File: config.mk
export PLATFORM = ihp-sg13g2
export DESIGN_NAME = halftone_image_reconstructor
export DESIGN_NICKNAME = d
export VERILOG_FILES = /design/src/rtl/halftone_image_reconstructor.sv
export SDC_FILE = /design/constraint.sdc
export NUM_CORES = 1
export LEC_CHECK = 0
export BUFFER_PORTS_ARGS = -buffer_cell sg13g2_buf_2
export CAP_MARGIN = 5
export CORE_MARGIN = 20
export CORE_UTILIZATION = 41
export CTS_BUF_LIST = sg13g2_buf_2
export CTS_CLUSTER_SIZE = 5
export DETAILED_ROUTE_END_ITERATION = 10
export GPL_TIMING_DRIVEN = 0
export PLACE_DENSITY_LB_ADDON = 0.1
export SLEW_MARGIN = 10
export SYNTH_ARGS = -nofsm -noshare
export SYNTH_HDL_FRONTEND = slang
export SYNTH_SLANG_ARGS = --single-unit
File: constraint.sdc
create_clock -name clk_i -period 5.4 [get_ports clk_i]
set_input_delay 1.08 -clock clk_i [delete_from_list [all_inputs] [get_ports clk_i]]
set_output_delay 1.08 -clock clk_i [all_outputs]
set_load 0.03 [all_outputs]
File: src/rtl/halftone_image_reconstructor.sv
// Halftone image reconstructor: rebuilds a grayscale raster from a captured
// halftone bit image using a 3x3 [1 2 1; 2 4 2; 1 2 1] edge-replicated kernel,
// streamed out one pixel per accepted valid/ready handshake.
module halftone_image_reconstructor #(
    parameter int unsigned pixel_size = 8,
    parameter int unsigned N_col      = 8,
    parameter int unsigned M_row      = 6
) (
    input  logic                    clk_i,
    input  logic                    rst_n,
    input  logic [1:N_col*M_row]    HTPV_bits,
    input  logic                    Go,
    output logic                    Done,
    output logic [pixel_size-1:0]   pix_data,
    output logic [5:0]              pix_col,
    output logic [5:0]              pix_row,
    output logic                    pix_valid,
    input  logic                    pix_ready,
    output logic                    pix_last
);

    localparam int unsigned NPIX = N_col * M_row;
    localparam int unsigned CW   = 6;
    localparam int unsigned SW   = 5;
    localparam int unsigned MW   = pixel_size + 5;

    typedef enum logic [1:0] {S_IDLE, S_LOAD, S_STREAM} state_t;

    state_t                r_state;
    state_t                w_state_nxt;
    logic [1:NPIX]         r_img;
    logic [CW-1:0]         r_col;
    logic [CW-1:0]         r_row;
    logic                  r_done;
    logic                  r_valid;
    logic                  r_last;
    logic [pixel_size-1:0] r_data;
    logic [CW-1:0]         r_pcol;
    logic [CW-1:0]         r_prow;

    logic                  w_hs;
    logic                  w_load_img;
    logic                  w_upd_pix;
    logic                  w_valid_nxt;
    logic                  w_last_nxt;
    logic [CW-1:0]         w_col_nxt;
    logic [CW-1:0]         w_row_nxt;
    logic [SW-1:0]         w_s;
    logic [MW-1:0]         w_prod;
    logic [pixel_size-1:0] w_pix;

    // Fetch bit (c, r) of the image; bit 1 (top-left) sits in the MSB.
    function automatic logic img_bit(input logic [1:NPIX] img,
                                     input int unsigned c,
                                     input int unsigned r);
        logic [NPIX-1:0] t;
        t = img >> (NPIX - ((r - 1) * N_col + c));
        return t[0];
    endfunction

    assign w_hs = r_valid & pix_ready;

    // State register.
    always_ff @(posedge clk_i) begin
        if (!rst_n) r_state <= S_IDLE;
        else        r_state <= w_state_nxt;
    end

    // Next-state logic.
    always_comb begin
        w_state_nxt = r_state;
        case (r_state)
            S_IDLE:   if (Go) w_state_nxt = S_LOAD;
            S_LOAD:   w_state_nxt = S_STREAM;
            S_STREAM: if (w_hs && r_last) w_state_nxt = S_IDLE;
            default:  w_state_nxt = S_IDLE;
        endcase
    end

    // Output/datapath next values: counter advance, pixel update, valid/last.
    always_comb begin
        w_load_img  = 1'b0;
        w_upd_pix   = 1'b0;
        w_valid_nxt = r_valid;
        w_last_nxt  = r_last;
        w_col_nxt   = r_col;
        w_row_nxt   = r_row;
        case (r_state)
            S_IDLE: begin
                if (Go) begin
                    w_load_img = 1'b1;
                    w_col_nxt  = CW'(1);
                    w_row_nxt  = CW'(1);
                end
            end
            S_LOAD: begin
                w_upd_pix   = 1'b1;
                w_valid_nxt = 1'b1;
                w_last_nxt  = (r_col == CW'(N_col)) && (r_row == CW'(M_row));
            end
            S_STREAM: begin
                if (w_hs) begin
                    if (r_last) begin
                        w_valid_nxt = 1'b0;
                        w_last_nxt  = 1'b0;
                    end else begin
                        if (r_col == CW'(N_col)) begin
                            w_col_nxt = CW'(1);
                            w_row_nxt = r_row + CW'(1);
                        end else begin
                            w_col_nxt = r_col + CW'(1);
                        end
                        w_upd_pix  = 1'b1;
                        w_last_nxt = (w_col_nxt == CW'(N_col)) && (w_row_nxt == CW'(M_row));
                    end
                end
            end
            default: ;
        endcase
    end

    // 3x3 kernel at the next counter position, clamped to the image edges.
    always_comb begin
        int unsigned cc, cl, cr, rc, rt, rb;
        cc = 32'(w_col_nxt);
        rc = 32'(w_row_nxt);
        cl = (cc > 1)     ? cc - 1 : 1;
        cr = (cc < N_col) ? cc + 1 : N_col;
        rt = (rc > 1)     ? rc - 1 : 1;
        rb = (rc < M_row) ? rc + 1 : M_row;
        w_s = SW'(img_bit(r_img, cl, rt)) + SW'(img_bit(r_img, cr, rt))
            + SW'(img_bit(r_img, cl, rb)) + SW'(img_bit(r_img, cr, rb))
            + ((SW'(img_bit(r_img, cc, rt)) + SW'(img_bit(r_img, cc, rb))
              + SW'(img_bit(r_img, cl, rc)) + SW'(img_bit(r_img, cr, rc))) << 1)
            + (SW'(img_bit(r_img, cc, rc)) << 2);
        w_prod = MW'(w_s) * MW'((2 ** pixel_size) - 1);
        w_pix  = w_prod[pixel_size+3:4];
    end

    // Datapath and output registers.
    always_ff @(posedge clk_i) begin
        if (!rst_n) begin
            r_img   <= '0;
            r_col   <= '0;
            r_row   <= '0;
            r_done  <= 1'b1;
            r_valid <= 1'b0;
            r_last  <= 1'b0;
            r_data  <= '0;
            r_pcol  <= '0;
            r_prow  <= '0;
        end else begin
            if (w_load_img) r_img <= HTPV_bits;
            r_col   <= w_col_nxt;
            r_row   <= w_row_nxt;
            r_done  <= (w_state_nxt == S_IDLE);
            r_valid <= w_valid_nxt;
            r_last  <= w_last_nxt;
            if (w_upd_pix) begin
                r_data <= w_pix;
                r_pcol <= w_col_nxt;
                r_prow <= w_row_nxt;
            end
        end
    end

    assign Done      = r_done;
    assign pix_data  = r_data;
    assign pix_col   = r_pcol;
    assign pix_row   = r_prow;
    assign pix_valid = r_valid;
    assign pix_last  = r_last;

endmodule

==> qor.tcl, run 1 <==
set qor(result_of_the_run) {complete, but fails checks}
set qor(failed_checks) {fanout limit}
set qor(ff2ff_setup_slack_ps) 810
set qor(cts_setup_buffers) 0
set qor(core_region_area_mm2) 0.0363
set qor(drt_iter0_drc) 716
set qor(number_of_placed_cells_counting_well_taps) 1389
set qor(timing.critical_path.max_delay_family) {buffers and inverters}
set qor(crit_fanout) 8
set qor(clock.fmax_ghz) 0.203
set qor(setup_viol_count_final) 0
set qor(sw_frac_of_total) 0.278
set qor(hold_crit_class) {reg2reg}
set qor(synth_top_area_frac) 0.265
set qor(timing.rr.start) {r_state[1]}
set qor(ios) 75
set qor(cp_common_cell) {sg13g2_buf_1}
set qor(holdPathStages) 2
set qor(worstHoldStart) {pix_row[3]}
set qor(rsz0062_at_grt) {no}
set qor(synth_cell_type_count) 40
set qor(final_layout_size_suffix_gt1_frac) 0.118
set qor(finalWirelength_um) 45900
set qor(finalNetCount) 1460
set qor(worst_slew_pin_slew_ps) 470
set qor(chipWidth_um) 232
set qor(initial_utilization) 0.418
set qor(ff2ff_path_depth) 27
set qor(num-fill-cells) 2351
set qor(grtUsageTotal) 0.112
set qor(maxCapViolations) 0
set qor(fin_crit_share) 0.912
set qor(final-max-slew-violation-count) 0
set qor(relSlewSlack) 0.812
set qor(largest_net_degree_at_the_start_of_global_routing) 17
set qor(first_pass_iters) 4
set qor(post-route-drc-count) 0
set qor(final_common_cell) {sg13g2_nand2_1}
set qor(drv_fanout) 1
set qor(arrival_time_at_the_worst_endpoint_ps) 5170
set qor(multi_input_area_mm2) 0.00984
set qor(grt-ovfl-total) 0
set qor(yosysWarnings) 1
set qor(startpoint_type) {primary input}
set qor(synth.top_cells.by_area) {sg13g2_dfrbpq_1, sg13g2_nand2_1, sg13g2_a21oi_1}
set qor(vias_per_cell) 6.70
set qor(worstSetupPathType) {in2reg}
set qor(seq_area_mm2) 0.00402
set qor(place.port_buffers) 72
set qor(dpl_cell_area_mm2) 0.0169
set qor(cp_slowest_stage_delay_ps) 270
set qor(tritoncts_num_sinks) 82
set qor(totalPowerFinal_w) 0.00150
set qor(yosys_register_bits) 82
set qor(syn_inst) 1163
set qor(n_antenna_cell) 0
set qor(post_route_cell_area_mm2) 0.0172
set qor(power_switching_w) 0.000417
set qor(worst_ir_drop_vdd_mv) 1.31
set qor(most_frequent_cells_in_the_layout) {sg13g2_nand2_1, sg13g2_buf_1, sg13g2_buf_2}
set qor(ant_nets) 0
set qor(syn2layout_area_growth_pct) 13.2
set qor(first_global_vias) 9451
set qor(yosysSeqAreaShare) 0.265
set qor(tns_ps) 0
set qor(tap_cells) 0
set qor(timing.critical_path.buf_inv) 12
set qor(timing.critical_path.slowest_stage_cell) {sg13g2_a22oi_1}
set qor(post_cts_resize_count) 0
set qor(layout.cells.non_filler) 1420
set qor(leakage_nw) 1240
set qor(dieHeight_um) 232
set qor(post_drt_wl_per_cell_um) 32.3
set qor(rows) 50
set qor(die_area_mm2) 0.0540
set qor(p_per_area_mw_per_mm2) 87.4
set qor(crit_path_end_kind) {register}
set qor(timing.critical_path.required_ps) 5640
set qor(finClkSkew_ps) 31.2
set qor(clk_pin_slew_worst_setup_hold_paths_ps) 80
set qor(pwr-share-clk) 0.157
set qor(netlist.top_cell.by_area) {sg13g2_dfrbpq_1}
set qor(tritoncts_clock_tree) {built}
set qor(timing.final.hold_violations) 0
set qor(intPower_w) 0.00108
set qor(root_buffer) {sg13g2_buf_2}
set qor(cts_inserted_buffers) 17
set qor(combinationalPowerShare) 0.260
set qor(antenna_found_initial) 0
set qor(clk_path_buf_depth) 2
set qor(synth_area_mm2) 0.0152
set qor(min_period_ps) 4930
set qor(power.sequential.fraction) 0.584
set qor(clock_latency_ps) 380
set qor(cts-htree-levels) 4
set qor(hpwl_um) 37400
set qor(detailroute.via_count) 9519
set qor(final_core_utilization) 0.473
set qor(timing.hold.worst_endpoint) {pix_row[3]}
set qor(syn_area_per_cell_um2) 13.0
set qor(rr_endpoint) {pix_data[6]}
set qor(postCtsHoldBufs) 0
set qor(global_route_wire_length_before_repair_um) 68600
set qor(place.gp.congestion) 0.533
-- synth_stat cells --
cell / number
sg13g2_xnor2_1: 27
sg13g2_buf_1: 71
sg13g2_nand2_1: 171
sg13g2_nor3_2: 3
sg13g2_or2_1: 21
sg13g2_xor2_1: 7
sg13g2_o21ai_1: 93
sg13g2_and3_2: 1
sg13g2_nor2b_2: 2
sg13g2_nor4_1: 24
sg13g2_buf_8: 8
sg13g2_a21oi_1: 118
sg13g2_inv_1: 21
sg13g2_nand3b_1: 11
sg13g2_dfrbpq_1: 82
sg13g2_nor2_1: 94
sg13g2_mux4_1: 10
sg13g2_nor2b_1: 5
sg13g2_and2_1: 24
sg13g2_nor2_2: 3
sg13g2_mux2_2: 2
sg13g2_nor4_2: 8
sg13g2_buf_4: 8
sg13g2_a21oi_2: 3
sg13g2_nand3_1: 34
sg13g2_a21o_1: 32
sg13g2_or3_1: 9
sg13g2_a221oi_1: 39
sg13g2_a22oi_1: 32
sg13g2_nand2b_1: 14
sg13g2_nand4_1: 19
sg13g2_or4_1: 8
sg13g2_and4_1: 9
sg13g2_and3_1: 10
sg13g2_nor3_1: 42
sg13g2_mux2_1: 57
sg13g2_buf_2: 36
sg13g2_buf_16: 1
sg13g2_tiehi: 1
sg13g2_nand2_2: 3
-- how the worst max path moves through the flow --
stage / startpoint / to / slack (ps) / cells past startpoint
final: pix_ready / pix_data[6] / 470 / 27
after floorplan: pix_ready / pix_data[6] / 1240 / 21
after detailed placement: Go / pix_data[6] / 200 / 24
after global placement: Go / pix_data[6] / 690 / 21
after CTS: Go / pix_data[6] / 600 / 24
after global routing: pix_ready / pix_data[6] / 290 / 27
-- worst register-to-register path, stage delays in order, from the launching register on --
cell and delay (ps):
sg13g2_dfrbpq_1 200, sg13g2_buf_8 80, sg13g2_buf_2 90, sg13g2_buf_1 170, sg13g2_inv_1 150, sg13g2_buf_2 120, sg13g2_buf_1 190, sg13g2_a21oi_1 160
sg13g2_a22oi_1 160, sg13g2_buf_2 150, sg13g2_buf_1 210, sg13g2_buf_2 150, sg13g2_buf_1 200, sg13g2_buf_2 150, sg13g2_buf_1 250, sg13g2_a21oi_1 200
sg13g2_a22oi_1 270, sg13g2_mux2_1 160, sg13g2_nand2b_1 100, sg13g2_a221oi_1 190, sg13g2_and2_1 130, sg13g2_buf_1 110, sg13g2_nor4_2 80, sg13g2_nor4_2 220
sg13g2_mux2_2 250, sg13g2_mux2_1 130, sg13g2_mux2_1 140, sg13g2_a21oi_2 70
-- cell families (layout without fill, tap and decap cells) --
group	count (synthesis)	after routing	share of synthesized area
other	1	82	0.000478
multiplexers	69	69	0.0959
flip-flops	82	82	0.265
AND/OR/NAND/NOR	515	515	0.304
AO/OA/AOI/OAI	317	317	0.216
buffers and inverters	145	321	0.0861
XOR/XNOR	34	34	0.0325
-- metrics by stage --
| stage | hold WS, ps | setup WS (ps) |
|---|---|---|
| final | 310 | 473 |
| after global routing | 326 | 294 |
| after CTS | 310 | 598 |
| after detailed placement | 290 | 201 |
| after global placement | 285 | 689 |
| after floorplan | 278 | 1240 |
-- power by group through the flow --
stage / Clock, W / Combinational [W] / Sequential [W]
6_report: 0.000235 / 0.000390 / 0.000876
2_1_floorplan: 0 / 0.000262 / 0.000893
3_3_place_gp: 0 / 0.000366 / 0.000894
5_1_grt: 0.000267 / 0.000428 / 0.000877
3_5_place_dp: 0 / 0.000384 / 0.000895
4_1_cts: 0.000243 / 0.000385 / 0.000875
-- sequential cells by signal, summed over array words and instances (netlist names) --
signal	flops
r_row	6
pix_last	1
r_state	2
r_col	6
pix_data	5
r_img	48
pix_col	6
Done	1
pix_valid	1
pix_row	6
-- routing by layer --
metal | track usage | wire length (µm) | vias to the layer above
Metal5 | 0 | 75 | -
Metal4 | 0.0148 | 4060 | 11
Metal3 | 0.176 | 20400 | 469
Metal2 | 0.267 | 21400 | 4392
Metal1 | - | - | 4647
-- final cells by class --
type | instances | area share
Multi-Input combinational cell | 935 | 0.573
Inverter | 21 | 0.00666
Timing Repair Buffer | 145 | 0.0689
Clock buffer | 17 | 0.00898
Tie cell | 82 | 0.0347
Buffer | 124 | 0.0694
Clock inverter | 14 | 0.00444
Sequential cell | 82 | 0.234
No activity file was read; power rests on OpenSTA's default activity.
==> run 2: changes to the inputs <==
--- a/config.mk
+++ b/config.mk
@@ -7,7 +7,6 @@
 export LEC_CHECK = 0
 export BUFFER_PORTS_ARGS = -buffer_cell sg13g2_buf_2
 export CAP_MARGIN = 5
-export CORE_MARGIN = 20
 export CORE_UTILIZATION = 41
 export CTS_BUF_LIST = sg13g2_buf_2
 export CTS_CLUSTER_SIZE = 5
==> qor.tcl, run 2 (synthesized netlist as in run 1, its figures left out) <==
set qor(result_of_the_run) {complete, but fails checks}
set qor(failed_checks) {fanout limit}
set qor(place.port_buffers) 72
set qor(pwr-share-clk) 0.157
set qor(timing.final.hold_violations) 0
set qor(clock.fmax_ghz) 0.202
set qor(drt_iter0_drc) 833
set qor(rows) 50
set qor(power_switching_w) 0.000417
set qor(power.sequential.fraction) 0.584
set qor(crit_chain) {buf_2, nor2b_1, buf_2, buf_1, a21oi_1, a21oi_1, buf_2, buf_2, buf_1, buf_4, buf_1, a221oi_1, o21ai_1, nor2b_2, a21o_1, nand4_1, a21o_1, a221oi_1, nor4_2, nor4_2, mux2_2, mux2_1, mux2_1, a21oi_2}
set qor(crit_path_end_kind) {register}
set qor(clock_latency_ps) 380
set qor(n_antenna_cell) 0
set qor(setup_viol_count_final) 0
set qor(drv_fanout) 1
set qor(die_area_mm2) 0.0517
set qor(num-fill-cells) 2352
set qor(ff2ff_path_depth) 25
set qor(crit_fanout) 8
set qor(worst_slew_pin_slew_ps) 439
set qor(core_region_area_mm2) 0.0363
set qor(first_global_vias) 9318
set qor(post-route-drc-count) 0
set qor(rsz0062_at_grt) {no}
set qor(syn2layout_area_growth_pct) 13.2
set qor(ant_nets) 0
set qor(grtUsageTotal) 0.116
set qor(fin_crit_share) 0.918
set qor(sw_frac_of_total) 0.278
set qor(timing.critical_path.slowest_stage_cell) {sg13g2_buf_1}
set qor(maxCapViolations) 0
set qor(largest_register_ff_count) 48
set qor(leakage_nw) 1240
set qor(finClkSkew_ps) 34.5
set qor(worst_hold_slack_ps) 309
set qor(tritoncts_clock_tree) {built}
set qor(postLayoutSetupSlackWorst_ps) 443
set qor(final_common_cell) {sg13g2_nand2_1}
set qor(hpwl_um) 37100
set qor(top_register) {r_img}
set qor(clk_pin_slew_worst_setup_hold_paths_ps) 90
set qor(timing.rr.start) {r_state[0]}
set qor(grt-ovfl-total) 0
set qor(p_per_area_mw_per_mm2) 87.4
set qor(tritoncts_num_sinks) 82
set qor(most_frequent_cells_in_the_layout) {sg13g2_nand2_1, sg13g2_buf_1, sg13g2_buf_2}
set qor(antenna_found_initial) 0
set qor(cts_inserted_buffers) 17
set qor(combinationalPowerShare) 0.260
set qor(timing.hold.worst_endpoint) {pix_col[3]}
set qor(chipWidth_um) 227
set qor(placement.setup.worst_slack_ps) 149
set qor(post_drt_wl_per_cell_um) 31.9
set qor(initial_utilization) 0.418
set qor(place.gp.congestion) 0.528
set qor(arrival_time_at_the_worst_endpoint_ps) 5200
set qor(final-max-slew-violation-count) 0
set qor(timing.critical_path.required_ps) 5640
set qor(ios) 75
set qor(cp_common_cell) {sg13g2_buf_2}
set qor(largest_net_degree_at_the_start_of_global_routing) 17
set qor(finalNetCount) 1460
set qor(holdPathStages) 2
set qor(clk_path_buf_depth) 2
set qor(dieHeight_um) 227
set qor(min_period_ps) 4960
set qor(startpoint_type) {primary input}
set qor(post_cts_resize_count) 0
set qor(tns_ps) 0
set qor(root_buffer) {sg13g2_buf_2}
set qor(postCtsHoldBufs) 0
set qor(cts-htree-levels) 4
set qor(hold_crit_class) {reg2reg}
set qor(ff2ff_setup_slack_ps) 860
set qor(vias_per_cell) 6.66
set qor(first_pass_iters) 5
set qor(worst_ir_drop_vdd_mv) 1.53
set qor(final_layout_size_suffix_gt1_frac) 0.118
set qor(global_route_wire_length_before_repair_um) 67500
set qor(worstHoldStart) {pix_col[3]}
set qor(detailroute.via_count) 9458
set qor(intPower_w) 0.00108
set qor(cts_setup_buffers) 0
set qor(rr_endpoint) {pix_data[6]}
set qor(tap_cells) 0
set qor(cp_slowest_stage_delay_ps) 300
set qor(totalPowerFinal_w) 0.00150
set qor(finalWirelength_um) 45400
set qor(worstSetupPathType) {in2reg}
set qor(relSlewSlack) 0.825
==> run 2: worst max path at each step <==
| stage | cells past startpoint | slack, ps | end | startpoint |
|---|---|---|---|---|
| floorplan | 21 | 1240 | pix_data[6] | pix_ready |
| global placement | 19 | 710 | pix_data[6] | Go |
| detailed placement | 24 | 150 | pix_data[6] | Go |
| CTS | 24 | 540 | pix_data[6] | Go |
| global route | 24 | 350 | pix_data[6] | Go |
| finish | 24 | 440 | pix_data[6] | Go |
==> run 2: per-stage QoR <==
step                instance area, µm²   util  cells
floorplan                        15800      -   1244
global placement                 16400  0.452   1316
detailed placement               16900  0.467   1388
CTS                              17200  0.473   1419
global route                     17200  0.473   1420
finish                           17200  0.473   1420
==> run 2: worst max-delay path: cells and delay by family <==
kind                   cells  cell delay [ps]
AO/OA/AOI/OAI              8             1290
buffers and inverters      8             1380
AND/OR/NAND/NOR            5              910
multiplexers               3              540
==> run 2: layer usage <==
metal | vias up | share of wire | global-route usage | wire, µm
Metal2 | 4355 | 0.47 | 0.275 | 21200
Metal5 | - | 0.0024 | 0 | 109
Metal4 | 14 | 0.088 | 0.0156 | 3980
Metal1 | 4644 | - | - | -
Metal3 | 445 | 0.44 | 0.184 | 20100
==> run 2: power by group through the flow <==
stage               Sequential [W]  Clock, W  Combinational (W)
detailed placement        0.000895         0           0.000384
CTS                       0.000875  0.000245           0.000385
floorplan                 0.000893         0           0.000262
finish                    0.000876  0.000236           0.000390
global placement          0.000894         0           0.000365
global route              0.000877  0.000269           0.000425
==> run 2: layout make-up <==
cell class	instances	area [µm²]	area share
multi-input cells	935	9840	0.573
flip-flops and latches	82	4020	0.234
plain buffers	124	1190	0.0694
repair buffers	145	1180	0.0689
tie cells	82	595	0.0347
clock buffers	17	154	0.00898
inverters	21	114	0.00666
clock inverters	14	76.2	0.00444
==> run 3: changes to the inputs <==
--- a/config.mk
+++ b/config.mk
@@ -7,7 +7,9 @@
 export LEC_CHECK = 0
 export BUFFER_PORTS_ARGS = -buffer_cell sg13g2_buf_2
 export CAP_MARGIN = 5
-export CORE_UTILIZATION = 41
+export CELL_PAD_IN_SITES_DETAIL_PLACEMENT = 0
+export CELL_PAD_IN_SITES_GLOBAL_PLACEMENT = 2
+export CORE_UTILIZATION = 40
 export CTS_BUF_LIST = sg13g2_buf_2
 export CTS_CLUSTER_SIZE = 5
 export DETAILED_ROUTE_END_ITERATION = 10
==> qor.tcl, run 3 (synthesized netlist as in run 1, its figures left out) <==
set qor(timing.hold.worst_endpoint) {pix_col[3]}
set qor(timing.critical_path.required_ps) 5650
set qor(ff2ff_path_depth) 25
set qor(result_of_the_run) {complete, but fails checks}
set qor(placement.setup.worst_slack_ps) 115
set qor(route.metal4.wl_um) 4030
set qor(tritoncts_clock_tree) {built}
set qor(core_region_area_mm2) 0.0375
set qor(worst_slew_pin_slew_ps) 457
set qor(ff2ff_setup_slack_ps) 810
set qor(most_frequent_cells_in_the_layout) {sg13g2_nand2_1, sg13g2_buf_1, sg13g2_buf_2}
set qor(rr_endpoint) {pix_data[6]}
set qor(largest_net_degree_at_the_start_of_global_routing) 17
set qor(layout.cells.non_filler) 1420
set qor(rsz0062_at_grt) {no}
set qor(ant_nets) 0
set qor(finalNetCount) 1460
set qor(power_switching_w) 0.000428
set qor(clock_latency_ps) 380
set qor(worstHoldStart) {pix_col[3]}
set qor(dieHeight_um) 230
set qor(p_per_area_mw_per_mm2) 88.0
set qor(intPower_w) 0.00108
set qor(cts-htree-levels) 4
set qor(chipWidth_um) 230
set qor(failed_checks) {fanout limit}
set qor(setup_viol_count_final) 0
set qor(crit_path_end_kind) {register}
set qor(timing.final.hold_violations) 0
set qor(ios) 75
set qor(n_antenna_cell) 0
set qor(routed-wl-metal3_um) 21000
set qor(leakage_nw) 1310
set qor(syn2layout_area_growth_pct) 13.2
set qor(vias_per_cell) 6.65
set qor(fin_crit_share) 0.914
set qor(final_common_cell) {sg13g2_nand2_1}
set qor(antenna_found_initial) 0
set qor(post-route-drc-count) 0
set qor(timing.rr.start) {r_state[0]}
set qor(rows) 51
set qor(finalWirelength_um) 47900
set qor(holdPathStages) 2
set qor(first_global_vias) 9491
set qor(cp_slowest_stage_delay_ps) 300
set qor(first_pass_iters) 5
set qor(place.gp.congestion) 0.524
set qor(largest_register_ff_count) 48
set qor(detailroute.via_count) 9443
set qor(clk_path_buf_depth) 2
set qor(maxCapViolations) 0
set qor(clock.fmax_ghz) 0.203
set qor(top_register) {r_img}
set qor(crit_fanout) 8
set qor(tns_ps) 0
set qor(power.sequential.fraction) 0.579
set qor(global_route_wire_length_before_repair_um) 71100
set qor(place.port_buffers) 72
set qor(die_area_mm2) 0.0528
set qor(relSlewSlack) 0.818
set qor(tritoncts_num_sinks) 82
set qor(drt_iter0_drc) 795
set qor(cts_inserted_buffers) 17
set qor(root_buffer) {sg13g2_buf_2}
set qor(finClkSkew_ps) 36.5
set qor(arrival_time_at_the_worst_endpoint_ps) 5190
set qor(timing.critical_path.slowest_stage_cell) {sg13g2_nor2_1}
set qor(hpwl_um) 39200
set qor(sw_frac_of_total) 0.283
set qor(startpoint_type) {primary input}
set qor(postLayoutSetupSlackWorst_ps) 462
set qor(timing.critical_path.buf_inv) 10
set qor(grtUsageTotal) 0.121
set qor(cts_setup_buffers) 0
set qor(post_cts_resize_count) 0
set qor(metal2_length_um) 22800
set qor(worst_ir_drop_vdd_mv) 1.78
set qor(final_layout_size_suffix_gt1_frac) 0.118
set qor(post_drt_wl_per_cell_um) 33.7
set qor(combinationalPowerShare) 0.258
set qor(hold_crit_class) {reg2reg}
set qor(pwr-share-clk) 0.162
set qor(grt-ovfl-total) 0
set qor(min_period_ps) 4940
set qor(initial_utilization) 0.405
set qor(worstSetupPathType) {in2reg}
set qor(number_of_placed_cells_counting_well_taps) 1389
set qor(clk_pin_slew_worst_setup_hold_paths_ps) 100
set qor(timing.critical_path.max_delay_family) {buffers and inverters}
set qor(postCtsHoldBufs) 0
set qor(drv_fanout) 1
set qor(tap_cells) 0
set qor(final-max-slew-violation-count) 0
==> run 3: cell counts in the layout (fill, tap and decap cells not counted) <==
No cell type changed its count.
==> run 3: power by group through the flow <==
stage / combinational [W] / sequential [W] / clock (W)
5_1_grt: 0.000430 / 0.000876 / 0.000280
6_report: 0.000391 / 0.000876 / 0.000245
2_1_floorplan: 0.000262 / 0.000893 / 0
3_5_place_dp: 0.000389 / 0.000896 / 0
4_1_cts: 0.000390 / 0.000875 / 0.000252
3_3_place_gp: 0.000370 / 0.000895 / 0
==> run 3: cell type report <==
class                           instances  area (µm²)
Buffer                                124        1190
Clock buffer                           17         154
Clock inverter                         14        76.2
Fill cell                            2467       20300
Inverter                               21         114
Multi-Input combinational cell        935        9840
Sequential cell                        82        4020
Tie cell                               82         595
Timing Repair Buffer                  145        1180
==> run 3: worst max-delay path by stage <==
| stage | start | endpoint | slack, ps | cells past startpoint |
|---|---|---|---|---|
| 6_report | pix_ready | pix_data[6] | 460 | 25 |
| 5_1_grt | pix_ready | pix_data[6] | 240 | 25 |
| 4_1_cts | Go | pix_data[6] | 520 | 24 |
| 3_5_place_dp | Go | pix_data[6] | 120 | 24 |
| 3_3_place_gp | Go | pix_data[6] | 620 | 19 |
| 2_1_floorplan | pix_ready | pix_data[6] | 1240 | 21 |
==> run 3: layer usage <==
layer   vias to the layer above  track usage  part of all wire
Metal1                     4651            -                 -
Metal2                     4372        0.290              0.48
Metal3                      414        0.191              0.44
Metal4                        6       0.0148             0.084
Metal5                        -            0            0.0018
==> run 3: through the flow <==
step	util	hold WS (ps)	area [µm²]	total power (W)
detailed placement	0.452	289	16900	0.00128
finish	0.458	309	17200	0.00151
global placement	0.438	286	16400	0.00126
global route	0.458	332	17200	0.00159
floorplan	-	278	15800	0.00115
CTS	0.458	313	17200	0.00152
==> run 3: tightest hold or removal path, cell delays in order, from the launching register on <==
cell             delay (ps)
sg13g2_dfrbpq_1         200
sg13g2_nand2_1           30
sg13g2_a21oi_1           50
